[src/rtl/conv_block_scheduler.sv]
// Block scheduler for the 2D-conv engine: walks each image column block through LOAD -> PROCESS -> READ.
// It gates host strobes to the engine, enforces a progress watchdog and honours abort and clear.
module conv_block_scheduler #(
    parameter int                NB_IMAGE  = 10,
    parameter int                NB_BLK    = 8,
    parameter int                NB_TMO    = 16,
    parameter logic [NB_TMO-1:0] TMO_CYC   = 16'd4096,
    parameter int                DRAIN_CYC = 2
) (
    input  logic              i_CLK,
    input  logic              i_reset,
    input  logic              i_start,
    input  logic              i_abort,
    input  logic              i_clear,
    input  logic [NB_BLK-1:0] i_nBlocks,
    input  logic              i_host_valid,
    input  logic              i_changeBlock,
    input  logic              i_EoP,
    output logic              o_load,
    output logic              o_SoP,
    output logic              o_valid,
    output logic              o_eng_reset,
    output logic [NB_BLK-1:0] o_blk_idx,
    output logic              o_busy,
    output logic              o_done,
    output logic              o_error,
    output logic [2:0]        o_state
);

    localparam int                DW         = (DRAIN_CYC > 1) ? $clog2(DRAIN_CYC) : 1;
    localparam logic [DW-1:0]     DRAIN_LAST = DW'(DRAIN_CYC - 1);
    localparam logic [NB_TMO-1:0] TMO_LAST   = TMO_CYC - 1'b1;

    if (TMO_CYC == '0 || DRAIN_CYC < 1 || NB_IMAGE < 1) begin : gBadParams
        $error("conv_block_scheduler: TMO_CYC, DRAIN_CYC and NB_IMAGE must be non-zero");
    end

    typedef enum logic [2:0] {
        IDLE  = 3'd0,
        LOAD  = 3'd1,
        PROC  = 3'd2,
        DRAIN = 3'd3,
        READ  = 3'd4,
        NEXT  = 3'd5,
        DONE  = 3'd6,
        ERR   = 3'd7
    } state_t;

    state_t            state;
    state_t            nextState;
    logic [NB_BLK-1:0] blkIdx;
    logic [NB_BLK-1:0] nBlocksQ;
    logic [NB_TMO-1:0] wdog;
    logic [DW-1:0]     drainCnt;
    logic              hostValidQ;
    logic              inXfer;
    logic              wdActive;
    logic              hostRise;
    logic              wdExpire;

    assign inXfer    = (state == LOAD) || (state == READ);
    assign wdActive  = inXfer || (state == PROC);
    assign hostRise  = inXfer && i_host_valid && !hostValidQ;
    // A host strobe edge counts as progress, so it also defers expiry in the same cycle.
    assign wdExpire  = wdActive && !hostRise && (wdog == TMO_LAST);
    assign o_valid   = i_host_valid && inXfer;
    assign o_blk_idx = blkIdx;
    assign o_state   = state;

    // Progress events are tested before expiry so they win a same-cycle tie.
    always_comb begin
        nextState = state;
        case (state)
            IDLE:    if (i_start) nextState = (i_nBlocks != '0) ? LOAD : DONE;
            LOAD:    if (i_changeBlock) nextState = PROC;
                     else if (wdExpire) nextState = ERR;
            PROC:    if (i_EoP) nextState = DRAIN;
                     else if (wdExpire) nextState = ERR;
            DRAIN:   if (drainCnt == DRAIN_LAST) nextState = READ;
            READ:    if (i_changeBlock) nextState = NEXT;
                     else if (wdExpire) nextState = ERR;
            NEXT:    nextState = (blkIdx == nBlocksQ - 1'b1) ? DONE : LOAD;
            DONE:    nextState = IDLE;
            ERR:     if (i_clear) nextState = IDLE;
            default: nextState = IDLE;
        endcase
    end

    always_ff @(posedge i_CLK) begin
        if (i_reset) begin
            state       <= IDLE;
            blkIdx      <= '0;
            nBlocksQ    <= '0;
            wdog        <= '0;
            drainCnt    <= '0;
            hostValidQ  <= 1'b0;
            o_load      <= 1'b0;
            o_SoP       <= 1'b0;
            o_busy      <= 1'b0;
            o_done      <= 1'b0;
            o_error     <= 1'b0;
            o_eng_reset <= 1'b0;
        end else if (i_abort) begin
            state       <= IDLE;
            blkIdx      <= '0;
            wdog        <= '0;
            drainCnt    <= '0;
            hostValidQ  <= i_host_valid;
            o_load      <= 1'b0;
            o_SoP       <= 1'b0;
            o_busy      <= 1'b0;
            o_done      <= 1'b0;
            o_error     <= 1'b0;
            o_eng_reset <= 1'b1;
        end else begin
            state      <= nextState;
            hostValidQ <= i_host_valid;

            if (nextState != state || hostRise) begin
                wdog <= '0;
            end else if (wdActive && wdog != '1) begin
                wdog <= wdog + 1'b1;
            end

            drainCnt <= (state == DRAIN && nextState == DRAIN) ? drainCnt + 1'b1 : '0;

            // After DONE the index is kept for the host until the next start.
            if (state == IDLE && i_start) begin
                nBlocksQ <= i_nBlocks;
                blkIdx   <= '0;
            end else if (state == NEXT && nextState == LOAD) begin
                blkIdx <= blkIdx + 1'b1;
            end else if (state == ERR && nextState == IDLE) begin
                blkIdx <= '0;
            end

            o_load      <= (nextState == LOAD);
            o_SoP       <= (nextState == PROC);
            o_busy      <= (nextState != IDLE) && (nextState != ERR);
            o_done      <= (nextState == DONE);
            o_error     <= (nextState == ERR);
            o_eng_reset <= (nextState == ERR) && (state != ERR);
        end
    end

endmodule

[config.mk]
export PLATFORM = ihp-sg13g2
export DESIGN_NAME = conv_block_scheduler
export DESIGN_NICKNAME = d
export VERILOG_FILES = /design/src/rtl/conv_block_scheduler.sv
export SDC_FILE = /design/constraint.sdc
export NUM_CORES = 1
export LEC_CHECK = 0
export ABC_CLOCK_PERIOD_IN_PS = 1900
export BUFFER_PORTS_ARGS = -buffer_cell sg13g2_buf_2
export CORE_UTILIZATION = 50
export DETAILED_ROUTE_END_ITERATION = 6
export PLACE_DENSITY = 0.79
export SLEW_MARGIN = 20
export SYNTH_ARGS = -nofsm -noshare
export SYNTH_HDL_FRONTEND = slang
export SYNTH_SLANG_ARGS = --single-unit
[constraint.sdc]
create_clock -name i_CLK -period 1.9 [get_ports i_CLK]
set_clock_uncertainty 0.2 [all_clocks]
set_input_delay 0.38 -clock i_CLK [delete_from_list [all_inputs] [get_ports i_CLK]]
set_output_delay 0.38 -clock i_CLK [all_outputs]
set_load 0.005 [all_outputs]
==> impl_metrics.yaml <==
timing:
  grt_setup_unrepaired: "yes"
  slew-limit-headroom_pct: 88.6
  report.final.setup_viol: 0
  period_needed_ns: 1.87
  fmax_mhz: 536
  tightestPinTransition_ns: 0.285
  slew_violations: 0
  finalHoldViolations: 0
  setup_ws_ns: 0.0330
  drv_fanout: 0
  fin_crit_sh_pct: 98.3
  worst_hold_slack_ns: 0.110
clocking:
  clk_pin_slew_ns: 0.04
  cts_buffer_depth: 2
  numCtsBuffers: 9
  hold_buffers: 0
  cts-root-buf: "buf_4"
  htreeDepth: 3
  clock_latency_ns: 0.23
  cts_tree: "done"
  clock-sinks: 43
setup_path:
  reg2reg_depth: 10
  start_kind: "flip-flop"
  r2r_slack_ns: 0.03
  arrival_ns: 1.78
  worst-setup-path-type: "flip-flop to flip-flop"
  crit_path_max_fanout: 6
  worst_ep_required_time_ns: 1.81
  timing.rr.start: "nBlocksQ[0]"
  reg2reg_to: "wdog[6]"
  end_kind: "flip-flop"
final_layout:
  multi_input_area_mm2: 0.00250
  drive_gt1_share_pct: 19.1
  ff_latch_area_mm2: 0.00211
  fill_cells: 501
  antennaDiodeCount: 0
  fin_cells: 418
  fin_nets: 431
  areaGrowthSynthToFinish_pct: 19.9
placement:
  hpwl_um: 6770
  dp_worst_setup_slack_ns: -0.0961
  gp_congestion: 0.521
  port_buffers: 33
  dpl.cell_count: 399
die:
  core_area_mm2: 0.00921
  nWellTaps: 0
  die-height_um: 133
  dieArea_mm2: 0.0176
  die_w_um: 133
  rows: 25
  io_pins: 34
  start_util_pct: 51.9
pwr:
  swShare_pct: 16.0
  power_switching_uw: 281
  comb_power_share_pct: 7.6
  power_frac_seq_pct: 70.7
  power.internal_mw: 1.48
  p_clk_share_pct: 21.7
  p_leak_nw: 238
  p_per_area_mw_per_mm2: 307
  max-vdd-ir-drop_v: 0.00230
synthesis:
  synth.largest_area_cell: "dfrbpq_1"
  ys_seq_area_share_pct: 44.0
  synth_top_area_share_pct: 44.0
  synth_most_common_cell: "dfrbpq_1"
  netlist_area_mm2: 0.00478
  synth_cell_type_count: 39
  yosys_most_used_dff: "dfrbpq_1"
  yosys_warnings: 1
  synth_area_leaders: "dfrbpq_1 44%, nand2_1 4.4%, nor2_1 4.1%, xor2_1 3.9%, o21ai_1 3.8%"
  syn_area_per_cell_um2: 15.5
  postSynthCellCount: 308
  ys_ff_latch: 43
  ys_top_cells_by_count: "43 x dfrbpq_1, 29 x nand2_1, 27 x nor2_1"
global_routing:
  first_global_vias: 2253
  antenna_found_initial: 0
  grt_pass1_wl_um: 13800
  grt_max_degree: 9
  grt.overflow.total: 0
  track_usage_pct: 6.86
drt:
  dr.pass1.iters: 4
  wl_metal3_um: 3310
  wl_um: 8560
  wl_metal4_um: 463
  routedLengthmetal2_um: 4790
  viasPerCell: 5.64
  drcViolationCount: 0
  drtIter0Drc: 232
  wire_per_inst_um: 20.5
  vias: 2356
  ant_nets: 0
job:
  drv_cap: 0
min_path:
  min_path_type: "flip-flop to flip-flop"
  hp-start: "drainCnt"
  worstHoldEndpoint: "drainCnt"
  holdPathStages: 1
outcome:
  status: "completed"
-- worst max-delay path: stages, from the launching register on --
cell and delay (ns):
dfrbpq_1 0.18, or4_1 0.23, buf_2 0.10, xnor2_1 0.07, a221oi_1 0.14, or4_2 0.24, o21ai_1 0.10, nand4_1 0.19
buf_4 0.15, buf_4 0.09, nor2_1 0.05
-- layout by cell type, fill, tap and decap left out, types with 2 or more instances in the layout --
| master | synthesis | routed |
|---|---|---|
| a21oi_1 | 17 | 17 |
| a221oi_1 | 5 | 5 |
| a22oi_1 | 3 | 3 |
| and2_1 | 17 | 17 |
| and3_1 | 4 | 4 |
| and4_1 | 3 | 3 |
| and4_2 | 2 | 2 |
| buf_1 | 4 | 23 |
| buf_2 | 1 | 37 |
| buf_4 | 3 | 11 |
| buf_8 | 1 | 2 |
| dfrbpq_1 | 43 | 42 |
| inv_1 | 14 | 18 |
| mux2_1 | 3 | 3 |
| nand2_1 | 29 | 28 |
| nand2b_1 | 14 | 14 |
| nand3_1 | 11 | 11 |
| nand4_1 | 9 | 9 |
| nor2_1 | 27 | 26 |
| nor2_2 | 10 | 11 |
| nor2b_1 | 9 | 8 |
| nor3_1 | 6 | 4 |
| nor3_2 | 1 | 3 |
| nor4_1 | 15 | 12 |
| nor4_2 | 2 | 5 |
| o21ai_1 | 20 | 20 |
| or2_1 | 2 | 2 |
| or3_1 | 2 | 2 |
| or4_1 | 2 | 2 |
| tiehi | 1 | 43 |
| xnor2_1 | 8 | 8 |
| xor2_1 | 13 | 13 |
-- how the worst max path moves through the flow --
stage                       from       to  slack (ns)  cells past startpoint
detailed placement  i_nBlocks[0]  wdog[6]        -0.1                     11
finish               nBlocksQ[0]  wdog[6]        0.03                     10
global route         nBlocksQ[0]  wdog[6]       -0.05                     10
global placement    i_nBlocks[0]  wdog[7]        0.02                     10
floorplan            nBlocksQ[1]  wdog[3]        0.11                      9
CTS                  nBlocksQ[0]  wdog[6]        0.01                      9
-- power by group through the flow --
stage               combinational (mW)  sequential, mW  clock [mW]
finish                           0.134            1.24       0.382
global route                     0.148            1.24       0.437
detailed placement               0.122            1.26           0
global placement                 0.120            1.26           0
floorplan                       0.0874            1.26           0
CTS                              0.123            1.24       0.397
-- sequential cells by signal, indices dropped and copies added, names as in the netlist, 3 cells and up --
signal / flops
nBlocksQ: 8
o_blk_idx: 8
o_state: 3
wdog: 16
-- stage by stage --
stage | util [%] | setup TNS, ns | cell area [um^2] | power (mW)
after floorplan | - | 0 | 5090 | 1.35
after global placement | 59.1 | 0 | 5440 | 1.38
after detailed placement | 59.1 | -0.937 | 5440 | 1.38
after CTS | 60.8 | 0 | 5600 | 1.76
after global routing | 62.3 | -0.349 | 5740 | 1.83
final | 62.3 | 0 | 5740 | 1.76
-- area by class of cell --
| class | instances | share of cell area, % |
|---|---|---|
| multi-input combinational | 240 | 43.6 |
| sequential | 43 | 36.8 |
| timing repair buffer | 64 | 10.1 |
| tie | 43 | 5.44 |
| clock buffer | 9 | 2.28 |
| inverter | 14 | 1.36 |
| clock inverter | 5 | 0.475 |
-- repair_timing --
action / 4_1_cts / 5_1_grt
gates cloned: 0 / 0
setup buffers: 0 / 5
endpoints found under the setup margin: 2 / 20
resized for setup: 0 / 16
pin swaps: 1 / 11
-- logic make-up after synthesis --
kind of cell	count (synthesis)	share of synthesized area (%)
AND/OR/NAND/NOR	168	33.3
AO/OA/AOI/OAI	47	9.79
flip-flops	43	44.0
buffers and inverters	24	4.74
XOR/XNOR	21	6.37
multiplexers	4	1.56
other	1	0.152
-- per-layer routing --
layer | track usage [%] | vias up | part of all wire (%)
Metal4 | 0.614 | 0 | 5.4
Metal2 | 18.6 | 1008 | 56
Metal1 | - | 1281 | -
Metal5 | 0 | - | 0
Metal3 | 9.45 | 67 | 39
(Power assumes the default switching activity.)
